This run uses the IHP SG13G2 PDK with a modified .lib file. The gates' delay, capacitance and power values were changed, so the results differ from those of the original IHP SG13G2. The other PDK files (.lef, .gds, wire RC) are unchanged.

[src/rtl/polaris_prefetch_if.sv]
// polaris_prefetch_if -- I-bus and fetch-stage signal bundle for polaris_prefetch.
//   master : the prefetch queue (drives iadr_o/isiz_o/istb_o, ivalid_o/iinst_o/ipc_o)
//   slave  : the environment (I-bus slave plus sequencer fetch stage)
// Signals:
//   iadr_o/isiz_o/istb_o, iack_i/idat_i     I-bus request / completion
//   redir_i/redir_pc_i                      flush and refetch from target
//   iready_i, ivalid_o/iinst_o/ipc_o        head-of-queue handshake
//   ierr_i, ifault_o, cause_o               only with POLARIS_PREFETCH_ERR_EN
// XLEN must match the XLEN of the polaris_prefetch instance it connects to.
interface polaris_prefetch_if #(
  parameter int unsigned XLEN = 64
);
  logic [XLEN-1:0] iadr_o;
  logic [1:0]      isiz_o;
  logic            istb_o;
  logic            iack_i;
  logic [31:0]     idat_i;
  logic            redir_i;
  logic [XLEN-1:0] redir_pc_i;
  logic            iready_i;
  logic            ivalid_o;
  logic [31:0]     iinst_o;
  logic [XLEN-1:0] ipc_o;
`ifdef POLARIS_PREFETCH_ERR_EN
  logic            ierr_i;
  logic            ifault_o;
  logic [3:0]      cause_o;
`endif

  modport master (
    output iadr_o, isiz_o, istb_o, ivalid_o, iinst_o, ipc_o,
`ifdef POLARIS_PREFETCH_ERR_EN
    output ifault_o, cause_o,
    input  ierr_i,
`endif
    input  iack_i, idat_i, redir_i, redir_pc_i, iready_i
  );

  modport slave (
    input  iadr_o, isiz_o, istb_o, ivalid_o, iinst_o, ipc_o,
`ifdef POLARIS_PREFETCH_ERR_EN
    input  ifault_o, cause_o,
    output ierr_i,
`endif
    output iack_i, idat_i, redir_i, redir_pc_i, iready_i
  );
endinterface

[src/rtl/polaris_prefetch.sv]
// polaris_prefetch -- instruction prefetch queue between the Polaris I-master
// bus and the sequencer fetch stage. Sequential 32-bit words are fetched ahead
// of execution into a DEPTH-entry FIFO of {pc, inst} pairs; a redirect flushes
// the queue and restarts fetch at the (word-aligned) target.
// Ports:
//   clk_i     clock, all state changes on the rising edge
//   reset_ni  synchronous active-low reset; all outputs forced to 0 while low
//   bus       polaris_prefetch_if.master (I-bus request side + fetch handshake)
// Optional feature macro: POLARIS_PREFETCH_ERR_EN
//   adds ierr_i / ifault_o / cause_o; FIFO carries a fault flag. A bus error
//   queues a fault entry (cause 1) and stalls fetch until redirect; a redirect
//   to a misaligned target queues a fault entry (cause 0) without a bus cycle.
//   Without it, redir_pc_i[1:0] is ignored and bus errors are unsupported.
module polaris_prefetch #(
  parameter int unsigned     XLEN      = 64,
  parameter int unsigned     DEPTH     = 4,
  parameter logic [XLEN-1:0] RESET_VEC = 64'hFFFF_FFFF_FFFF_FF00
) (
  input  logic               clk_i,
  input  logic               reset_ni,
  polaris_prefetch_if.master bus
);
  localparam int unsigned AW = $clog2(DEPTH);
  localparam int unsigned CW = $clog2(DEPTH + 1);

  typedef enum logic {
    FETCH,
    DISCARD
  } state_t;

  state_t          state;
  logic [XLEN-1:0] fpc;
  logic [XLEN-1:0] adr_q;
  logic            open_q;
  logic [CW-1:0]   count;
  logic [AW-1:0]   rd_ptr;
  logic [AW-1:0]   wr_ptr;

  logic [XLEN-1:0] mem_pc   [DEPTH];
  logic [31:0]     mem_inst [DEPTH];

  logic            stb;
  logic            hold;
  logic            push;
  logic            pop;
  logic            valid;
  logic [XLEN-1:0] cur_adr;
  logic            bus_err;
  logic            stopped;
  logic            misaligned;

`ifdef POLARIS_PREFETCH_ERR_EN
  logic mem_fault [DEPTH];
  logic mem_cause [DEPTH];

  assign bus_err    = bus.ierr_i;
  assign misaligned = |bus.redir_pc_i[1:0];
`else
  logic unused_redir_lsb;

  assign bus_err          = 1'b0;
  assign stopped          = 1'b0;
  assign misaligned       = 1'b0;
  assign unused_redir_lsb = ^bus.redir_pc_i[1:0];
`endif

  // An open cycle keeps its captured address; this is also what DISCARD
  // presents while fpc already holds the redirect target.
  assign cur_adr = open_q ? adr_q : fpc;
  assign stb     = reset_ni & (open_q | ((state == FETCH) && (count < CW'(DEPTH)) && !stopped));
  // Bus has seen the request but not completed it: must not be aborted.
  assign hold    = stb & ~bus.iack_i;
  assign push    = stb & bus.iack_i & (state == FETCH) & ~bus.redir_i;
  assign valid   = reset_ni & (count != '0);
  assign pop     = valid & bus.iready_i & ~bus.redir_i;

  assign bus.istb_o   = stb;
  assign bus.iadr_o   = stb ? cur_adr : '0;
  assign bus.isiz_o   = stb ? 2'b10 : 2'b00;
  assign bus.ivalid_o = valid;
  assign bus.iinst_o  = valid ? mem_inst[rd_ptr] : '0;
  assign bus.ipc_o    = valid ? mem_pc[rd_ptr] : '0;
`ifdef POLARIS_PREFETCH_ERR_EN
  assign bus.ifault_o = valid & mem_fault[rd_ptr];
  assign bus.cause_o  = {3'b000, valid & mem_fault[rd_ptr] & mem_cause[rd_ptr]};
`endif

  always_ff @(posedge clk_i) begin
    if (!reset_ni) begin
      state  <= FETCH;
      fpc    <= RESET_VEC;
      adr_q  <= '0;
      open_q <= 1'b0;
      count  <= '0;
      rd_ptr <= '0;
      wr_ptr <= '0;
`ifdef POLARIS_PREFETCH_ERR_EN
      stopped <= 1'b0;
`endif
    end else begin
      open_q <= hold;
      if (hold) begin
        adr_q <= cur_adr;
      end
      if (bus.redir_i) begin
        // A redirect that lands on an acked cycle simply drops its data;
        // one that lands on a still-open cycle must wait it out in DISCARD.
        state  <= hold ? DISCARD : FETCH;
        fpc    <= {bus.redir_pc_i[XLEN-1:2], 2'b00};
        rd_ptr <= '0;
`ifdef POLARIS_PREFETCH_ERR_EN
        stopped <= misaligned;
`endif
        if (misaligned) begin
          count  <= CW'(1);
          wr_ptr <= AW'(1);
        end else begin
          count  <= '0;
          wr_ptr <= '0;
        end
      end else begin
        if ((state == DISCARD) && bus.iack_i) begin
          state <= FETCH;
        end
        if (push) begin
          wr_ptr <= wr_ptr + AW'(1);
          if (!bus_err) begin
            fpc <= fpc + XLEN'(4);
          end
`ifdef POLARIS_PREFETCH_ERR_EN
          if (bus_err) begin
            stopped <= 1'b1;
          end
`endif
        end
        if (pop) begin
          rd_ptr <= rd_ptr + AW'(1);
        end
        count <= count + CW'(push) - CW'(pop);
      end
    end
  end

  always_ff @(posedge clk_i) begin
    if (reset_ni) begin
      if (bus.redir_i && misaligned) begin
        mem_pc[0]   <= bus.redir_pc_i;
        mem_inst[0] <= '0;
`ifdef POLARIS_PREFETCH_ERR_EN
        mem_fault[0] <= 1'b1;
        mem_cause[0] <= 1'b0;
`endif
      end else if (push) begin
        mem_pc[wr_ptr]   <= fpc;
        mem_inst[wr_ptr] <= bus_err ? '0 : bus.idat_i;
`ifdef POLARIS_PREFETCH_ERR_EN
        mem_fault[wr_ptr] <= bus_err;
        mem_cause[wr_ptr] <= bus_err;
`endif
      end
    end
  end
endmodule

[src/flat_wrapper.sv]
// flat-port wrapper written by rule: the top's interface ports become plain ports
module polaris_prefetch_flat 
#(
  parameter int unsigned     XLEN      = 64,
  parameter int unsigned     DEPTH     = 4,
  parameter logic [XLEN-1:0] RESET_VEC = 64'hFFFF_FFFF_FFFF_FF00
)
  (clk_i, reset_ni, bus_iadr_o, bus_isiz_o, bus_istb_o, bus_ivalid_o, bus_iinst_o, bus_ipc_o, bus_iack_i, bus_idat_i, bus_redir_i, bus_redir_pc_i, bus_iready_i);
  polaris_prefetch_if #(.XLEN(XLEN)) bus_i ();
  input  logic clk_i;
  input  logic reset_ni;
  output wire logic [$bits(bus_i.iadr_o)-1:0] bus_iadr_o;
  output wire logic [$bits(bus_i.isiz_o)-1:0] bus_isiz_o;
  output wire logic [$bits(bus_i.istb_o)-1:0] bus_istb_o;
  output wire logic [$bits(bus_i.ivalid_o)-1:0] bus_ivalid_o;
  output wire logic [$bits(bus_i.iinst_o)-1:0] bus_iinst_o;
  output wire logic [$bits(bus_i.ipc_o)-1:0] bus_ipc_o;
  input wire logic [$bits(bus_i.iack_i)-1:0] bus_iack_i;
  input wire logic [$bits(bus_i.idat_i)-1:0] bus_idat_i;
  input wire logic [$bits(bus_i.redir_i)-1:0] bus_redir_i;
  input wire logic [$bits(bus_i.redir_pc_i)-1:0] bus_redir_pc_i;
  input wire logic [$bits(bus_i.iready_i)-1:0] bus_iready_i;
  assign bus_iadr_o = bus_i.iadr_o;
  assign bus_isiz_o = bus_i.isiz_o;
  assign bus_istb_o = bus_i.istb_o;
  assign bus_ivalid_o = bus_i.ivalid_o;
  assign bus_iinst_o = bus_i.iinst_o;
  assign bus_ipc_o = bus_i.ipc_o;
  assign bus_i.iack_i = bus_iack_i;
  assign bus_i.idat_i = bus_idat_i;
  assign bus_i.redir_i = bus_redir_i;
  assign bus_i.redir_pc_i = bus_redir_pc_i;
  assign bus_i.iready_i = bus_iready_i;
  polaris_prefetch #(.XLEN(XLEN), .DEPTH(DEPTH), .RESET_VEC(RESET_VEC)) u_core (.clk_i(clk_i), .reset_ni(reset_ni), .bus(bus_i));
endmodule
[config.mk]
export PLATFORM = ihp-sg13g2
export DESIGN_NAME = polaris_prefetch_flat
export DESIGN_NICKNAME = d
export VERILOG_FILES = /design/src/rtl/polaris_prefetch_if.sv /design/src/rtl/polaris_prefetch.sv /design/src/flat_wrapper.sv
export SDC_FILE = /design/constraint.sdc
export NUM_CORES = 1
export LEC_CHECK = 0
export ABC_AREA = 1
export BUFFER_PORTS_ARGS = -buffer_cell sg13g2_buf_2
export CAP_MARGIN = 20
export CORE_MARGIN = 30
export CORE_UTILIZATION = 59
export CTS_CLUSTER_SIZE = 8
export DETAILED_ROUTE_END_ITERATION = 10
export LIB_FILES = /design/modified/sg13g2_stdcell_typ_1p20V_25C.lib
export MAX_ROUTING_LAYER = Metal4
export PLACE_DENSITY = 0.82
export SLEW_MARGIN = 20
export SYNTH_ARGS = -nofsm -noshare
export SYNTH_HDL_FRONTEND = slang
export SYNTH_SLANG_ARGS = --single-unit
[constraint.sdc]
create_clock -name clk_i -period 2.8 [get_ports clk_i]
set_input_delay 0.42 -clock clk_i [delete_from_list [all_inputs] [get_ports clk_i]]
set_output_delay 0.42 -clock clk_i [all_outputs]
set_load 0.01 [all_outputs]
[ihp-sg13g2_excerpts/config.mk]
# Some lines of ihp-sg13g2/config.mk
# A value set with ?= is a default, which the design's own settings replace.
export DONT_USE_CELLS += \
sg13g2_lgcp_1 \
sg13g2_sighold \
sg13g2_slgcp_1 \
sg13g2_dfrbp_2
export IO_PLACER_V ?= Metal2
export IO_PLACER_H ?= Metal3
export MIN_ROUTING_LAYER    ?= Metal2
export MAX_ROUTING_LAYER    ?= Metal5
[ihp-sg13g2_excerpts/tech.lef]
# Some lines of ihp-sg13g2/lef/sg13g2_tech.lef
LAYER Metal1
  TYPE ROUTING ;
  DIRECTION HORIZONTAL ;
  PITCH 0.42 ;
  WIDTH 0.16 ;
END Metal1
LAYER Metal2
  TYPE ROUTING ;
  DIRECTION VERTICAL ;
  PITCH 0.48 ;
  WIDTH 0.20 ;
END Metal2
LAYER Metal3
  TYPE ROUTING ;
  DIRECTION HORIZONTAL ;
  PITCH 0.42 ;
  WIDTH 0.20 ;
END Metal3
LAYER Metal4
  TYPE ROUTING ;
  DIRECTION VERTICAL ;
  PITCH 0.48 ;
  WIDTH 0.20 ;
END Metal4
LAYER Metal5
  TYPE ROUTING ;
  DIRECTION HORIZONTAL ;
  PITCH 0.42 ;
  WIDTH 0.20 ;
END Metal5
# Some lines of ihp-sg13g2/lef/sg13g2_stdcell.lef
SITE CoreSite
  CLASS CORE ;
  SIZE 0.48 BY 3.78 ;
END CoreSite
[ihp-sg13g2_excerpts/setRC.tcl]
# Some lines of ihp-sg13g2/setRC.tcl
# kohm/um and pF/um, for estimates until the routed wires are extracted.
set_layer_rc -layer Metal2 -resistance 2.53519E-03 -capacitance 1.69121E-04
set_layer_rc -layer Metal3 -resistance 1.54329E-03 -capacitance 1.82832E-04
set_layer_rc -layer Metal4 -resistance 6.31424E-04 -capacitance 1.66454E-04
set_layer_rc -layer Metal5 -resistance 6.84051E-04 -capacitance 8.57431E-05
set_wire_rc -signal -resistance 2.07259E-03 -capacitance 1.73072E-04
set_wire_rc -clock -resistance 2.48603E-03 -capacitance 1.44812E-04
[ihp-sg13g2_excerpts/modified/cells.lib]
/* modified .lib: these are not the original PDK's values */
/* Excerpt of the modified library that the flow read. It holds, for a selection of cell families,
   the type with the most instances after synthesis (run 1). It also covers part of the worst setup
   path after synthesis (run 1). Delay tables are given for some arcs of that path, cut to the rows
   and columns near its slews and loads. Where several tables fit an arc's edges, the slowest sets
   its delay; tables that set no delay on this path are left out. The other tables are samples, cut
   to their first index points. Everything else is left out. */
/* /design/modified/sg13g2_stdcell_typ_1p20V_25C.lib (modified) */
library (sg13g2_stdcell_typ_1p20V_25C) {
  delay_model : table_lookup;
  capacitive_load_unit (1,pf);
  leakage_power_unit : "1pW";
  time_unit : "1ns";
  voltage_unit : "1V";
  nom_voltage : 1.2;
  power_lut_template (POWER_7x7ds1) {
    variable_1 : input_transition_time;
    variable_2 : total_output_net_capacitance;
  }
  lu_table_template (TIMING_DELAY_7x7ds1) {
    variable_1 : input_net_transition;
    variable_2 : total_output_net_capacitance;
  }
  power_lut_template (passive_POWER_7x1ds1) {
    variable_1 : input_transition_time;
  }
  cell (sg13g2_a21oi_1) {
    area : 9.072;
    cell_leakage_power : 217.506;
    pin (Y) {
      direction : "output";
      function : "!((A1*A2)+B1)";
      max_capacitance : 0.3;
      timing () {
        related_pin : "A1";
        timing_sense : negative_unate;
        timing_type : combinational;
        cell_fall (TIMING_DELAY_7x7ds1) {
          index_1 ("0.0186, 0.0966");
          index_2 ("0.001, 0.0234");
          values ( \
            "0.0410667, 0.139648", \
            "0.0713779, 0.183338" \
          );
        }
      }
      internal_power () {
        related_pin : "B1";
        rise_power (POWER_7x7ds1) {
          index_1 ("0.0186, 0.0966, 0.174");
          index_2 ("0.001, 0.0234");
          values ( \
            "0.00410089, 0.0049191", \
            "0.00399219, 0.00446402", \
            "0.0042738, 0.00432404" \
          );
        }
      }
    }
    pin (A1) {
      direction : "input";
      capacitance : 0.00334545;
      rise_capacitance : 0.00331437;
      fall_capacitance : 0.00337653;
    }
    pin (A2) {
      direction : "input";
      capacitance : 0.00338493;
      rise_capacitance : 0.00343636;
      fall_capacitance : 0.00333351;
    }
    pin (B1) {
      direction : "input";
      capacitance : 0.0031949;
      rise_capacitance : 0.00327317;
      fall_capacitance : 0.00311665;
    }
  }
  cell (sg13g2_and2_1) {
    area : 9.072;
    cell_leakage_power : 149.995;
    pin (X) {
      direction : "output";
      function : "(A*B)";
      max_capacitance : 0.3;
    }
    pin (A) {
      direction : "input";
      capacitance : 0.00274596;
      rise_capacitance : 0.00274792;
      fall_capacitance : 0.002744;
    }
    pin (B) {
      direction : "input";
      capacitance : 0.00273901;
      rise_capacitance : 0.00279666;
      fall_capacitance : 0.00268136;
    }
  }
  cell (sg13g2_and2_2) {
    area : 10.8864;
    pin (X) {
      direction : "output";
      function : "(A*B)";
      max_capacitance : 0.6;
      timing () {
        related_pin : "A";
        timing_sense : positive_unate;
        timing_type : combinational;
        cell_rise (TIMING_DELAY_7x7ds1) {
          index_1 ("0.0186, 0.0966");
          index_2 ("0.001, 0.0468");
          values ( \
            "0.0689478, 0.134322", \
            "0.0994913, 0.165572" \
          );
        }
      }
    }
    pin (A) {
      direction : "input";
      capacitance : 0.00274173;
      rise_capacitance : 0.00274605;
      fall_capacitance : 0.0027374;
    }
    pin (B) {
      direction : "input";
      capacitance : 0.00275748;
      rise_capacitance : 0.00282032;
      fall_capacitance : 0.00269463;
    }
  }
  cell (sg13g2_buf_1) {
    area : 7.2576;
    cell_leakage_power : 161.063;
    pin (X) {
      direction : "output";
      function : "A";
      max_capacitance : 0.3;
    }
    pin (A) {
      direction : "input";
      capacitance : 0.0026708;
      rise_capacitance : 0.00270542;
      fall_capacitance : 0.00263618;
    }
  }
  cell (sg13g2_buf_16) {
    area : 45.36;
    pin (X) {
      direction : "output";
      function : "A";
      max_capacitance : 4.8;
      timing () {
        related_pin : "A";
        timing_sense : positive_unate;
        timing_type : combinational;
        cell_rise (TIMING_DELAY_7x7ds1) {
          index_1 ("0.0186, 0.0966, 0.174");
          index_2 ("0.001, 0.3744, 0.624");
          values ( \
            "0.0486936, 0.11305, 0.151383", \
            "0.0814407, 0.146835, 0.185087", \
            "0.102683, 0.169831, 0.207913" \
          );
        }
      }
    }
    pin (A) {
      direction : "input";
      capacitance : 0.0201189;
      rise_capacitance : 0.0204562;
      fall_capacitance : 0.0197815;
    }
  }
  cell (sg13g2_dfrbpq_1) {
    area : 48.9888;
    cell_leakage_power : 515.621;
    pin (Q) {
      direction : "output";
      function : "IQ";
      max_capacitance : 0.3;
      timing () {
        related_pin : "CLK";
        timing_sense : non_unate;
        timing_type : rising_edge;
        cell_rise (TIMING_DELAY_7x7ds1) {
          index_1 ("0.0186, 0.0966");
          index_2 ("0.001, 0.0234, 0.039");
          values ( \
            "0.139118, 0.197185, 0.235736", \
            "0.172556, 0.231135, 0.269789" \
          );
        }
      }
    }
    pin (CLK) {
      direction : "input";
      capacitance : 0.00379446;
      rise_capacitance : 0.00406801;
      fall_capacitance : 0.00347532;
      internal_power () {
        rise_power (passive_POWER_7x1ds1) {
          index_1 ("0.0186, 0.0966");
          values ( \
            "0.0150236, 0.0144983" \
          );
        }
      }
    }
    pin (D) {
      direction : "input";
      capacitance : 0.00194488;
      rise_capacitance : 0.00193106;
      fall_capacitance : 0.00195872;
    }
    pin (RESET_B) {
      direction : "input";
      capacitance : 0.00696872;
      rise_capacitance : 0.00698233;
      fall_capacitance : 0.00695738;
    }
    ff (IQ,IQN) {
      clear : "RESET_B'";
      clocked_on : "CLK";
      next_state : "D";
    }
  }
  cell (sg13g2_inv_1) {
    area : 5.4432;
    cell_leakage_power : 81.9042;
    pin (Y) {
      direction : "output";
      function : "!(A)";
      max_capacitance : 0.3;
      timing () {
        related_pin : "A";
        timing_sense : negative_unate;
        timing_type : combinational;
        cell_rise (TIMING_DELAY_7x7ds1) {
          index_1 ("0.0186, 0.0966, 0.174");
          index_2 ("0.001, 0.0234, 0.039");
          values ( \
            "0.0252946, 0.104423, 0.157609", \
            "0.0489951, 0.156676, 0.211981", \
            "0.0608349, 0.198067, 0.259822" \
          );
        }
      }
    }
    pin (A) {
      direction : "input";
      capacitance : 0.00424383;
      rise_capacitance : 0.00432042;
      fall_capacitance : 0.00416725;
    }
  }
  cell (sg13g2_mux2_1) {
    area : 18.144;
    cell_leakage_power : 423.703;
    pin (X) {
      direction : "output";
      function : "(!S*A0)+(S*A1)";
      max_capacitance : 0.3;
      timing () {
        related_pin : "A0";
        timing_sense : positive_unate;
        timing_type : combinational;
        cell_rise (TIMING_DELAY_7x7ds1) {
          index_1 ("0.0186, 0.0966");
          index_2 ("0.001, 0.0234, 0.039");
          values ( \
            "0.0785401, 0.148746, 0.192875", \
            "0.113845, 0.184382, 0.228606" \
          );
        }
      }
    }
    pin (A0) {
      direction : "input";
      capacitance : 0.00347569;
      rise_capacitance : 0.00352876;
      fall_capacitance : 0.0034226;
    }
    pin (A1) {
      direction : "input";
      capacitance : 0.00360576;
      rise_capacitance : 0.00365862;
      fall_capacitance : 0.0035529;
    }
    pin (S) {
      direction : "input";
      capacitance : 0.00631289;
      rise_capacitance : 0.00637074;
      fall_capacitance : 0.00625504;
    }
  }
  cell (sg13g2_nand2_1) {
    area : 7.2576;
    cell_leakage_power : 77.9958;
    pin (Y) {
      direction : "output";
      function : "!(A*B)";
      max_capacitance : 0.3;
      timing () {
        related_pin : "A";
        timing_sense : negative_unate;
        timing_type : combinational;
        cell_rise (TIMING_DELAY_7x7ds1) {
          index_1 ("0.0186, 0.0966, 0.174");
          index_2 ("0.001, 0.0234, 0.039");
          values ( \
            "0.0318052, 0.121604, 0.182134", \
            "0.0611878, 0.181318, 0.244007", \
            "0.075851, 0.228631, 0.298808" \
          );
        }
      }
    }
    pin (A) {
      direction : "input";
      capacitance : 0.00354969;
      rise_capacitance : 0.003601;
      fall_capacitance : 0.00349839;
    }
    pin (B) {
      direction : "input";
      capacitance : 0.00366309;
      rise_capacitance : 0.00380812;
      fall_capacitance : 0.00351805;
    }
  }
  cell (sg13g2_nor2_1) {
    area : 7.2576;
    cell_leakage_power : 105.313;
    pin (Y) {
      direction : "output";
      function : "!(A+B)";
      max_capacitance : 0.3;
      timing () {
        related_pin : "A";
        timing_sense : negative_unate;
        timing_type : combinational;
        cell_rise (TIMING_DELAY_7x7ds1) {
          index_1 ("0.0186, 0.0966, 0.174");
          index_2 ("0.001, 0.0234, 0.039");
          values ( \
            "0.0641803, 0.264563, 0.401925", \
            "0.100384, 0.312181, 0.450005", \
            "0.120056, 0.35373, 0.493312" \
          );
        }
      }
      internal_power () {
        related_pin : "B";
        rise_power (POWER_7x7ds1) {
          index_1 ("0.0186, 0.0966, 0.174");
          index_2 ("0.001, 0.0234");
          values ( \
            "0.00395054, 0.00468944", \
            "0.003803, 0.00424148", \
            "0.00407553, 0.00420236" \
          );
        }
      }
    }
    pin (A) {
      direction : "input";
      capacitance : 0.00328393;
      rise_capacitance : 0.00325315;
      fall_capacitance : 0.00331471;
    }
    pin (B) {
      direction : "input";
      capacitance : 0.00315258;
      rise_capacitance : 0.00323219;
      fall_capacitance : 0.00307297;
    }
  }
  cell (sg13g2_o21ai_1) {
    area : 9.072;
    cell_leakage_power : 121.574;
    pin (Y) {
      direction : "output";
      function : "!((A1+A2)*B1)";
      max_capacitance : 0.3;
      timing () {
        related_pin : "A1";
        timing_sense : negative_unate;
        timing_type : combinational;
        cell_rise (TIMING_DELAY_7x7ds1) {
          index_1 ("0.0186, 0.0966, 0.174");
          index_2 ("0.001, 0.0234, 0.039");
          values ( \
            "0.10561, 0.353331, 0.522955", \
            "0.15065, 0.404531, 0.574602", \
            "0.179937, 0.448349, 0.619042" \
          );
        }
      }
    }
    pin (A1) {
      direction : "input";
      capacitance : 0.00451788;
      rise_capacitance : 0.004642;
      fall_capacitance : 0.00439375;
    }
    pin (A2) {
      direction : "input";
      capacitance : 0.0044764;
      rise_capacitance : 0.0047269;
      fall_capacitance : 0.0042259;
    }
    pin (B1) {
      direction : "input";
      capacitance : 0.0043009;
      rise_capacitance : 0.00442149;
      fall_capacitance : 0.00418032;
    }
  }
  cell (sg13g2_or2_1) {
    area : 9.072;
    cell_leakage_power : 145.917;
    pin (X) {
      direction : "output";
      function : "(A+B)";
      max_capacitance : 0.3;
      timing () {
        related_pin : "B";
        timing_sense : positive_unate;
        timing_type : combinational;
        cell_fall (TIMING_DELAY_7x7ds1) {
          index_1 ("0.0186, 0.0966");
          index_2 ("0.001, 0.0234");
          values ( \
            "0.0748342, 0.131192", \
            "0.10264, 0.15975" \
          );
        }
      }
    }
    pin (A) {
      direction : "input";
      capacitance : 0.00301187;
      rise_capacitance : 0.00300035;
      fall_capacitance : 0.00302339;
    }
    pin (B) {
      direction : "input";
      capacitance : 0.00280249;
      rise_capacitance : 0.00286573;
      fall_capacitance : 0.00273923;
    }
  }
  cell (sg13g2_tiehi) {
    area : 7.2576;
    cell_leakage_power : 83.6152;
    pin (L_HI) {
      direction : "output";
      function : "1";
    }
  }
  cell (sg13g2_xnor2_1) {
    area : 14.5152;
    cell_leakage_power : 334.999;
    pin (Y) {
      direction : "output";
      function : "!(A^B)";
      max_capacitance : 0.3;
      timing () {
        related_pin : "B";
        timing_sense : positive_unate;
        timing_type : combinational;
        when : "A";
        cell_rise (TIMING_DELAY_7x7ds1) {
          index_1 ("0.0186, 0.0966");
          index_2 ("0.001, 0.0234");
          values ( \
            "0.0626261, 0.124104", \
            "0.0923045, 0.155169" \
          );
        }
      }
    }
    pin (A) {
      direction : "input";
      capacitance : 0.00860134;
      rise_capacitance : 0.00865212;
      fall_capacitance : 0.00855056;
    }
    pin (B) {
      direction : "input";
      capacitance : 0.00778511;
      rise_capacitance : 0.0078177;
      fall_capacitance : 0.00775253;
    }
  }
}
The following results are with the modified .lib, not the original.
# [Cells and area after synthesis (run 1), for the excerpt's cell types]
[synth_cells_by_type] cell_type="a21oi_1" n=724 area_um2=6568.1
[synth_cells_by_type] cell_type="dfrbpq_1" n=513 area_um2=25131.3
[synth_cells_by_type] cell_type="nor2_1" n=460 area_um2=3338.5
[synth_cells_by_type] cell_type="inv_1" n=274 area_um2=1491.4
[synth_cells_by_type] cell_type="o21ai_1" n=262 area_um2=2376.9
[synth_cells_by_type] cell_type="buf_1" n=183 area_um2=1328.1
[synth_cells_by_type] cell_type="nand2_1" n=100 area_um2=725.8
[synth_cells_by_type] cell_type="and2_1" n=93 area_um2=843.7
[synth_cells_by_type] cell_type="mux2_1" n=92 area_um2=1669.2
[synth_cells_by_type] cell_type="xnor2_1" n=39 area_um2=566.1
[synth_cells_by_type] cell_type="or2_1" n=11 area_um2=99.8
[synth_cells_by_type] cell_type="and2_2" n=3 area_um2=32.7
[synth_cells_by_type] cell_type="buf_16" n=1 area_um2=45.4
[synth_cells_by_type] cell_type="tiehi" n=1 area_um2=7.3
[synth_cells_by_type] cell_type="types not in the excerpt (25)" n=282 area_um2=3135.2
[synth_cells_by_type] cell_type="total" n=3038 area_um2=47359.4

# [Slew, load and delay along the worst setup path after synthesis (run 1)]
# OpenSTA, ideal clock, no wires.
[synth_path_start] path_kind="reg-to-reg" launch_clock_arrival_ns=0.0000
[synth_arcs] cell_type="dfrbpq_1" pins="CLK -> Q" edge_in_out="rise -> rise" in_slew_ns=0.0000 fanout=1 output_load_pF=0.0205 cell_delay_ns=0.1815
[synth_arcs] cell_type="buf_16" pins="A -> X" edge_in_out="rise -> rise" in_slew_ns=0.0817 fanout=8 output_load_pF=0.0319 cell_delay_ns=0.0806
[synth_arcs] cell_type="and3_1" pins="C -> X" edge_in_out="rise -> rise" in_slew_ns=0.0216 fanout=1 output_load_pF=0.0046 cell_delay_ns=0.0975
[synth_arcs] cell_type="buf_4" pins="A -> X" edge_in_out="rise -> rise" in_slew_ns=0.0325 fanout=3 output_load_pF=0.0133 cell_delay_ns=0.0769
[synth_arcs] cell_type="and3_2" pins="A -> X" edge_in_out="rise -> rise" in_slew_ns=0.0273 fanout=3 output_load_pF=0.0080 cell_delay_ns=0.1088
[synth_arcs] cell_type="and3_2" pins="A -> X" edge_in_out="rise -> rise" in_slew_ns=0.0365 fanout=3 output_load_pF=0.0102 cell_delay_ns=0.1157
[synth_arcs] cell_type="and3_2" pins="A -> X" edge_in_out="rise -> rise" in_slew_ns=0.0400 fanout=1 output_load_pF=0.0103 cell_delay_ns=0.1172
[synth_arcs] cell_type="buf_8" pins="A -> X" edge_in_out="rise -> rise" in_slew_ns=0.0403 fanout=4 output_load_pF=0.0131 cell_delay_ns=0.0619
[synth_arcs] cell_type="and3_2" pins="A -> X" edge_in_out="rise -> rise" in_slew_ns=0.0184 fanout=1 output_load_pF=0.0103 cell_delay_ns=0.1091
[synth_arcs] cell_type="buf_8" pins="A -> X" edge_in_out="rise -> rise" in_slew_ns=0.0400 fanout=7 output_load_pF=0.0258 cell_delay_ns=0.0661
[synth_arcs] cell_type="and3_2" pins="A -> X" edge_in_out="rise -> rise" in_slew_ns=0.0237 fanout=2 output_load_pF=0.0106 cell_delay_ns=0.1116
[synth_arcs] cell_type="and2_2" pins="A -> X" edge_in_out="rise -> rise" in_slew_ns=0.0406 fanout=1 output_load_pF=0.0103 cell_delay_ns=0.0908
[synth_arcs] cell_type="[... 2 more ...]"
[synth_arcs] cell_type="and3_1" pins="A -> X" edge_in_out="rise -> rise" in_slew_ns=0.0536 fanout=1 output_load_pF=0.0031 cell_delay_ns=0.0936
[synth_arcs] cell_type="buf_2" pins="A -> X" edge_in_out="rise -> rise" in_slew_ns=0.0285 fanout=3 output_load_pF=0.0133 cell_delay_ns=0.0694
[synth_arcs] cell_type="and3_1" pins="A -> X" edge_in_out="rise -> rise" in_slew_ns=0.0341 fanout=1 output_load_pF=0.0031 cell_delay_ns=0.0869
[synth_arcs] cell_type="buf_2" pins="A -> X" edge_in_out="rise -> rise" in_slew_ns=0.0279 fanout=4 output_load_pF=0.0165 cell_delay_ns=0.0734
[synth_arcs] cell_type="and3_1" pins="A -> X" edge_in_out="rise -> rise" in_slew_ns=0.0395 fanout=1 output_load_pF=0.0046 cell_delay_ns=0.0928
[synth_arcs] cell_type="buf_4" pins="A -> X" edge_in_out="rise -> rise" in_slew_ns=0.0334 fanout=4 output_load_pF=0.0176 cell_delay_ns=0.0803
[synth_arcs] cell_type="and4_1" pins="A -> X" edge_in_out="rise -> rise" in_slew_ns=0.0308 fanout=1 output_load_pF=0.0031 cell_delay_ns=0.1062
[synth_arcs] cell_type="buf_2" pins="A -> X" edge_in_out="rise -> rise" in_slew_ns=0.0386 fanout=3 output_load_pF=0.0139 cell_delay_ns=0.0744
[synth_arcs] cell_type="and2_2" pins="A -> X" edge_in_out="rise -> rise" in_slew_ns=0.0354 fanout=2 output_load_pF=0.0108 cell_delay_ns=0.0896
[synth_arcs] cell_type="xnor2_1" pins="B -> Y" edge_in_out="rise -> rise" in_slew_ns=0.0369 fanout=1 output_load_pF=0.0033 cell_delay_ns=0.0760
[synth_arcs] cell_type="a21oi_1" pins="A1 -> Y" edge_in_out="rise -> fall" in_slew_ns=0.0573 fanout=1 output_load_pF=0.0027 cell_delay_ns=0.0643
[synth_arcs] cell_type="or2_1" pins="B -> X" edge_in_out="fall -> fall" in_slew_ns=0.0454 fanout=1 output_load_pF=0.0020 cell_delay_ns=0.0868
[synth_capture] t_arrival_ns=2.3720 required_time_ns=2.6945 setup_slack_ns=0.3225

The following results are with the modified .lib, not the original.
==> metrics.md, run 1 <==
| Metric | Value |
|---|---|
| Setup crit start | `u_core.fpc[3]$_SDFFE_PN0P_` |
| Max IR drop VDD | `roughly 9.2 mV` |
| Routed wl Metal4 | `about 5400 um` |
| Register area share after synthesis | `53.1%` |
| LEAKAGE | `approximately 2300 nW` |
| # diodes | `0` |
| Clock H-tree levels | `4` |
| Mux cell area share after synthesis | `between 3 and 4%` |
| CTS buffer count | `82` |
| DRT iter0 DRCs | `between 1000 and 1500` |
| Reg-to-reg endpoint | `u_core.fpc[42]$_SDFFE_PN1P_` |
| Clk buf depth | `3` |
| Pins Over Slew Limit | `0` |
| Largest family of logic cells by synthesized area | `compound AO/OA/AOI/OAI gates` |
| Max-Cap Viols | `0` |
| # rows | `between 70 and 80` |
| Internal Power | `21.1 mW` |
| Crit path time final | `approximately 2600 ps` |
| HP Class | `reg -> reg` |
| GP Congestion | `about 0.67` |
| Wire length on Metal2 | `54800 um` |
| Detailed Route WL | `around 110000 um` |
| Post-Syn Area | `about 0.047 sq mm` |
| Metal3 wire len | `between 40000 and 50000 um` |
| Final Hold Violating Endpoints | `0` |
| Clock power frac | `a little under two fifths` |
| Largest net degree at the start of global routing | `17` |
| Buffers on Ports | `259` |
| Clock latency on the worst-skew pair | `~300 ps` |
| Register area | `between 0.02 and 0.03 sq mm` |
| Clock root buffer | `buf_16` |
| HPWL Detailed | `81400 um` |
| Worst-path clk slew | `~20 ps` |
| Die height | `343 um` |
| Endpoint type of the worst setup path | `flip-flop` |
| Total gr overflow | `0` |
| Yosys warns | `1` |
| Top Ports | `~270` |
| Crit path launch type | `flip-flop` |
| RSZ-0062 raised after global routing | `false` |
| Multi-input gate area | `between 0.015 and 0.02 sq mm` |
| Clock sink total | `around 510` |
| Antenna violations before repair | `0` |
| Setup Total Neg Slack | `0 ps` |
| Switch share | `approximately 16%` |
| Xor/xnor share of the synthesized area | `roughly 1.3%` |
| GRT Util Overall | `about 16%` |
| Routed vias/inst | `between 5 and 6` |
| Drt wl/cell | `26.5 um` |
| CP Cell Sequence | `and3_1 -> and3_2 -> and3_2 -> and3_2 -> and3_2 -> and3_2 -> and2_2 -> and2_2 -> and3_1 -> and3_1 -> and3_1 -> nand2_1 -> xnor2_1 -> a21oi_1 -> a21oi_1 -> nand2_1` |
| Max Freq | `about 390 MHz` |
| Switch Pwr | `~3.9 mW` |
| Avg Cell Area, Syn | `15.6 sq um` |
| Power density over cell area | `approximately 430 mW/mm^2` |
| Final setup violation count | `0` |
| Core Box Area | `0.0791 sq mm` |
| N_taps | `0` |
| Distinct cells, synth | `39` |
| CP Max Fanout | `7` |
| Vias in the first global route | `roughly 23000` |
| Fill cell count | `3576` |
| P&R area growth vs syn | `22.4%` |
| Gate power share | `approximately 6.4%` |
| Chip width | `between 300 and 400 um` |
| TritonCTS clock tree | `built` |
| Status | `finished, violations left` |
| Slew HR | `between 70 and 80%` |
| Clock Skew | `8.77 ps` |
| Synthesized flop and latch total | `513` |
| Buf/Inv on CP | `0` |
| Delay-heaviest family, CP | `simple AND/OR/NAND/NOR gates` |
| Simple-Gate Fraction of Synth Area | `13.9%` |
| CP required | `between 2000 and 3000 ps` |
| Setup Slack @ Placement | `between 100 and 150 ps` |
| Slowest CP cell | `dfrbpq_1` |
| Post-layout nets | `4074` |
| R2R Path Start | `u_core.fpc[3]$_SDFFE_PN0P_` |
| FF-to-FF path depth | `16` |
| Cells after synthesis | `around 3000` |
| Max-fanout violation count | `1` |
| Period Utilization, post-route | `a little over 90%` |
| Final ANT Viol Nets | `0` |
| Post-CTS Setup Bufs | `0` |
| CP Capture Point | `u_core.fpc[42]$_SDFFE_PN1P_` |
| # DRC | `0` |
| Vias | `around 23000` |
| Die area | `roughly 0.12 sq mm` |
| Initial core utilization | `59.9%` |
| Compound-Gate Fraction of Synth Area | `around a fifth` |
| Pre-Repair DR Iteration Count | `5` |
| Final setup margin | `between 200 and 250 ps` |
| Failing checks | `max-fanout violations` |
| Reg power frac | `56.7%` |
| Slew @ Worst Pin | `565 ps` |
| Max incr delay on CP | `210 ps` |
| First-pass GRT wire length | `between 150000 and 200000 um` |
| Setup CP Type | `reg -> reg` |
| R2r setup slk | `220 ps` |
| WP depth | `16` |
| Worst EP arrival | `2750 ps` |
| Final Power | `approximately 25 mW` |
| Hold Startpoint | `u_core.mem_pc[2][9]$_DFFE_PP_` |
| Share of layout cells above drive strength 1 | `around 10%` |
| Most frequent CP cell | `and3_2` |
-- layout by cell type, fill, tap and decap left out, types with 16 or more instances in the layout --
cell type	Yosys	routed
a21oi_1	724	724
dfrbpq_1	513	513
tiehi	1	513
nor2_1	460	460
buf_1	183	337
buf_2	75	283
inv_1	274	274
o21ai_1	262	262
nand2_1	100	100
buf_16	1	98
and2_1	93	93
mux2_1	92	92
nor3_1	84	84
xnor2_1	39	39
and3_1	16	16
-- per-stage QoR --
stage          utilization (%)  hold WS [ps]  std cells  area [sq um]
5_1_grt                   73.3           282       3988         58000
2_1_floorplan                -           273       3552         51100
6_report                  73.3           295       3988         58000
3_3_place_gp              67.7           285       3889         53500
4_1_cts                   73.3           276       3988         58000
3_5_place_dp              67.7           289       3889         53500
-- power groups by stage --
stage | Clock, mW | Combinational [mW] | Sequential (mW)
after global placement | 0 | 1.52 | 14.2
after detailed placement | 0 | 1.56 | 14.2
after CTS | 9.22 | 1.58 | 14.2
after floorplan | 0 | 1.23 | 14.1
after global routing | 9.48 | 1.75 | 14.2
final | 9.21 | 1.60 | 14.2
-- repair_timing --
item | in CTS | in global routing
hold buffers | 0 | 0
endpoints found under the setup margin | 0 | 18
resized for setup | 0 | 2
-- routing by layer --
layer,up-vias,part of all wire (%),global-route usage [%]
Metal5,-,0,-
Metal1,11800,-,-
Metal3,830,43,17.8
Metal2,10200,52,28.8
Metal4,0,5.1,0.406
-- flip-flops by register name, summed over array words and instances (netlist names), named ones only --
signal / flops
u_core.adr_q: 64
u_core.count: 3
u_core.fpc: 62
u_core.mem_inst: 128
u_core.mem_pc: 248
u_core.open_q: 1
u_core.rd_ptr: 2
u_core.state: 1
u_core.wr_ptr: 2
-- worst min-delay path, delay by kind of cell (launching register included) --
kind / cells / cell delay [ps]
AOI/OAI and AO/OA: 1 / 60
buffers and inverters: 1 / 50
DFF: 1 / 150
-- kinds of logic after synthesis --
group                     count (synthesis)
buffers and inverters                   569
and+or+nand+nor                         820
other                                     2
AOI/OAI and AO/OA                       998
DFF                                     513
muxes                                    94
xor gates and xnor gates                 42
-- cell usage after synthesis (all sizes together) --
cell type	instances	area share, %
nor3	85	1.6
nor4	9	0.21
xnor2	39	1.2
o21ai	262	5.0
nand2b	7	0.13
or2	11	0.21
and4	5	0.16
nand3	11	0.21
nand2	100	1.5
tielo	1	0.015
tiehi	1	0.015
xor2	3	0.092
nand3b	1	0.027
and3	22	0.59
a221oi	5	0.15
a21oi	727	14
dfrbpq	513	53
and2	96	1.9
nor2	463	7.1
a22oi	2	0.046
a21o	2	0.054
buf	289	5.6
inv	280	3.2
nor2b	6	0.11
mux2	94	3.6
nand4	4	0.092
-- final cells by class --
class	instances	area share [%]
sequential	513	43.3
multi-input combinational	1954	31.0
timing repair buffer	626	8.83
clock buffer	98	7.67
tie	516	6.46
inverter	280	2.66
clock inverter	1	0.00939
-- how the worst min path moves through the flow --
stage / endpoint / slack (ps) / depth (start not counted)
final: u_core.mem_pc[2][9]$_DFFE_PP_ / 290 / 2
after global routing: u_core.mem_inst[3][7]$_DFFE_PP_ / 280 / 2
after CTS: u_core.mem_inst[3][7]$_DFFE_PP_ / 280 / 2
after detailed placement: u_core.mem_pc[1][7]$_DFFE_PP_ / 290 / 2
after global placement: u_core.mem_inst[2][0]$_DFFE_PP_ / 280 / 2
after floorplan: u_core.mem_inst[1][0]$_DFFE_PP_ / 270 / 2
No activity file was read; power rests on OpenSTA's default activity.
==> run 2, diff against run 1 <==
Settings changed: ABC_AREA 1 to not set.
The following results are with the modified .lib, not the original.
==> metrics.md, run 2 <==
| Metric | Value |
|---|---|
| Most frequent cells in the layout | `dfrbpq_1 (513), tiehi (513), mux2_1 (369), buf_2 (297), buf_1 (231) (was a21oi_1 (724), dfrbpq_1 (513), tiehi (513), nor2_1 (460), buf_1 (337))` |
| Slew @ Worst Pin | `520 ps (was 565 ps)` |
| # rows | `73 (was 74)` |
| Post-layout nets | `3096 (was 4074)` |
| Die area | `0.114 sq mm (was 0.118 sq mm)` |
| Yosys warns | `1 (unchanged)` |
| Worst hold stages | `2 (unchanged)` |
| Max Freq | `395 MHz (was 387 MHz)` |
| Vias in the first global route | `19100 (was 22900)` |
| Hold Startpoint | `bus_iack_i (was u_core.mem_pc[2][9]$_DFFE_PP_)` |
| Vias | `18200 (was 22900)` |
| Largest family of logic cells by synthesized area | `multiplexers (was compound AO/OA/AOI/OAI gates)` |
| Cell with the most instances after synthesis | `dfrbpq_1 (was a21oi_1)` |
| Clock Skew | `6.56 ps (was 8.77 ps)` |
| CP Max Fanout | `8 (was 7)` |
| Max-Cap Viols | `0 (unchanged)` |
| Simple-Gate Fraction of Synth Area | `11.9% (was 13.9%)` |
| Final setup margin | `268 ps (was 217 ps)` |
| GP Congestion | `0.683 (was 0.668)` |
| Largest area contributor in the netlist | `dfrbpq_1 (unchanged)` |
| FF-to-FF path depth | `8 (was 16)` |
| Setup CP Type | `reg -> out (was reg -> reg)` |
| Top flop regs | `u_core.mem_pc x248, u_core.mem_inst x128, u_core.adr_q x64 (unchanged)` |
| Power density over cell area | `459 mW/mm^2 (was 430 mW/mm^2)` |
| Worst EP arrival | `2110 ps (was 2750 ps)` |
| Crit path time final | `2530 ps (was 2580 ps)` |
| Top post-synthesis cells by area | `dfrbpq_1 (55%), mux2_1 (15%), mux4_1 (7.9%) (was dfrbpq_1 (53%), a21oi_1 (14%), nor2_1 (7.0%))` |
| CTS Hold Bufs | `0 (unchanged)` |
| Setup Total Neg Slack | `0 ps (unchanged)` |
| Largest Register | `u_core.mem_pc (unchanged)` |
| Total gr overflow | `0 (unchanged)` |
| Final ANT Viol Nets | `0 (unchanged)` |
| First-pass GRT wire length | `145000 um (was 161000 um)` |
| TritonCTS clock tree | `built (unchanged)` |
| Clock latency on the worst-skew pair | `380 ps (was 300 ps)` |
| Cells after synthesis | `2110 (was 3038)` |
| Final Hold Violating Endpoints | `0 (unchanged)` |
| Clk buf depth | `3 (unchanged)` |
| Largest net degree at the start of global routing | `17 (unchanged)` |
| CP required | `2380 ps (was 2970 ps)` |
| Initial core utilization | `59.4% (was 59.9%)` |
| Reg-to-reg endpoint | `u_core.fpc[62]$_SDFFE_PN1P_ (was u_core.fpc[42]$_SDFFE_PN1P_)` |
| # diodes | `0 (unchanged)` |
| CTS buffer count | `82 (unchanged)` |
| Period Utilization, post-route | `90.4% (was 92.3%)` |
| Post-Syn Area | `0.0453 sq mm (was 0.0474 sq mm)` |
| HP Class | `in -> reg (was reg -> reg)` |
| Core Box Area | `0.0763 sq mm (was 0.0791 sq mm)` |
| Final setup violation count | `0 (unchanged)` |
| Hold endpoint | `u_core.open_q$_SDFF_PN0_ (was u_core.mem_pc[2][9]$_DFFE_PP_)` |
| Failing checks | `max-fanout violations (unchanged)` |
| Mux cell area share after synthesis | `22.7% (was 3.61%)` |
| Max reg flops | `248 (unchanged)` |
| Crit path launch type | `flip-flop (unchanged)` |
| Antenna violations before repair | `0 (unchanged)` |
| DRT iter0 DRCs | `955 (was 1409)` |
| Primary FF master, synth | `dfrbpq_1 (unchanged)` |
| Routed vias/inst | `6.04 (was 5.73)` |
| Chip width | `337 um (was 343 um)` |
| # DRC | `0 (unchanged)` |
| Avg Cell Area, Syn | `21.5 sq um (was 15.6 sq um)` |
| Share of layout cells above drive strength 1 | `13.6% (was 10.4%)` |
| Synthesized flop and latch total | `513 (unchanged)` |
| Final Power | `25.7 mW (was 25.0 mW)` |
| Clock sink total | `513 (unchanged)` |
| Compound-Gate Fraction of Synth Area | `4.91% (was 19.2%)` |
| Buffers on Ports | `259 (unchanged)` |
| Detailed Route WL | `97100 um (was 106000 um)` |
| Distinct cells, synth | `34 (was 39)` |
| GRT Util Overall | `15.1% (was 15.9%)` |
| Share of the synthesized area in the top cell type | `55.5% (was 53.1%)` |
| Clock H-tree levels | `4 (unchanged)` |
| R2r setup slk | `270 ps (was 220 ps)` |
| Drt wl/cell | `32.3 um (was 26.5 um)` |
| N_taps | `0 (unchanged)` |
| Pins Over Slew Limit | `0 (unchanged)` |
| Register area share after synthesis | `55.5% (was 53.1%)` |
| R2R Path Start | `u_core.fpc[21]$_SDFFE_PN1P_ (was u_core.fpc[3]$_SDFFE_PN0P_)` |
| Slew HR | `79.3% (was 77.5%)` |
| P&R area growth vs syn | `23.6% (was 22.4%)` |
| LEAKAGE | `2360 nW (was 2350 nW)` |
| Endpoint type of the worst setup path | `primary output (was flip-flop)` |
| Final core occ | `73.4% (was 73.3%)` |
| Max-fanout violation count | `1 (unchanged)` |
| Clock root buffer | `buf_8 (was buf_16)` |
| Fill cell count | `3070 (was 3576)` |
| Pre-Repair DR Iteration Count | `5 (unchanged)` |
| Max IR drop VDD | `7.42 mV (was 9.20 mV)` |
| Xor/xnor share of the synthesized area | `0.384% (was 1.29%)` |
| HPWL Detailed | `74600 um (was 81400 um)` |
| Setup Slack @ Placement | `277 ps (was 132 ps)` |
| RSZ-0062 raised after global routing | `false (unchanged)` |
| Top Ports | `265 (unchanged)` |
| Synth cell count leaders | `dfrbpq_1 (513), mux2_1 (369), buf_1 (215) (was a21oi_1 (724), dfrbpq_1 (513), nor2_1 (460))` |
| Worst-path clk slew | `20 ps (about the same)` |
| Die height | `337 um (was 343 um)` |
| Status | `finished, violations left (unchanged)` |
==> run 2: changes by cell type in the layout (fill, tap and decap cells not counted), moves of 147 or more <==
| cell | before | now |
|---|---|---|
| o21ai_1 | 262 | 38 |
| inv_1 | 274 | 41 |
| nor2b_1 | 6 | 153 |
| nor2_1 | 460 | 119 |
| mux2_1 | 92 | 369 |
| a21oi_1 | 724 | 150 |
==> run 2: kinds of logic (layout without fill, tap and decap cells) <==
kind of cell,after synthesis,in the layout
multiplexers,463,463
XOR/XNOR,12,12
AND/OR/NAND/NOR,611,611
buffers and inverters,283,669
flip-flops,513,513
other,2,516
AO/OA/AOI/OAI,226,226
==> run 2: per-stage QoR <==
stage / hold slack [ps] / cell area [sq um] / instances
after floorplan: 270 / 49000 / 2624
after global placement: 282 / 51600 / 2911
after detailed placement: 286 / 51600 / 2911
after CTS: 165 / 56000 / 3010
after global routing: 174 / 56000 / 3010
final: 204 / 56000 / 3010
==> run 2: worst max-delay path by stage <==
stage	startpoint	to	slack, ps	cells after the start
floorplan	bus_redir_i	u_core.mem_pc[1][42]$_DFFE_PP_	780	11
global placement	reset_ni	u_core.fpc[48]$_SDFFE_PN1P_	380	8
detailed placement	reset_ni	u_core.mem_inst[1][17]$_DFFE_PP_	280	9
CTS	u_core.open_q$_SDFF_PN0_	bus_iadr_o[46]	170	11
global route	u_core.open_q$_SDFF_PN0_	bus_iadr_o[46]	40	11
finish	u_core.open_q$_SDFF_PN0_	bus_iadr_o[46]	270	11
==> run 2: per-layer routing <==
metal	global-route usage (%)	part of all wire (%)	wire (um)
Metal2	27.1	52	51000
Metal3	17.0	44	42300
Metal4	0.556	4.0	3890
Metal5	-	0	0
==> run 2: final cells by class <==
type                       instances  area [sq um]  area share, %
timing repair buffer             530          4400           7.86
clock buffer                      98          4420           7.90
multi-input combinational       1312         18100           32.3
clock inverter                     1          5.44        0.00972
tie                              516          3740           6.69
inverter                          40           218          0.389
sequential                       513         25100           44.9
==> run 2: report_power, final <==
group | internal, mW | switching, mW
clock | 6.38 | 2.76
combinational | 1.30 | 0.709
sequential | 14.3 | 0.249
total | 22.0 | 3.72
==> run 2: worst max-delay path, stage by stage (launching register included) <==
cell and delay [ps]:
dfrbpq_1 170, buf_1 190, buf_1 200, buf_1 180, buf_2 160, buf_1 160
buf_1 160, buf_1 170, nor2b_1 100, a21oi_1 80, nor2_1 80, buf_2 90
==> run 2: what timing repair did <==
| action | CTS | global route |
|---|---|---|
| setup buffers | 0 | 0 |
| gates resized for setup | 0 | 1 |
| endpoints found under the setup margin | 0 | 1 |
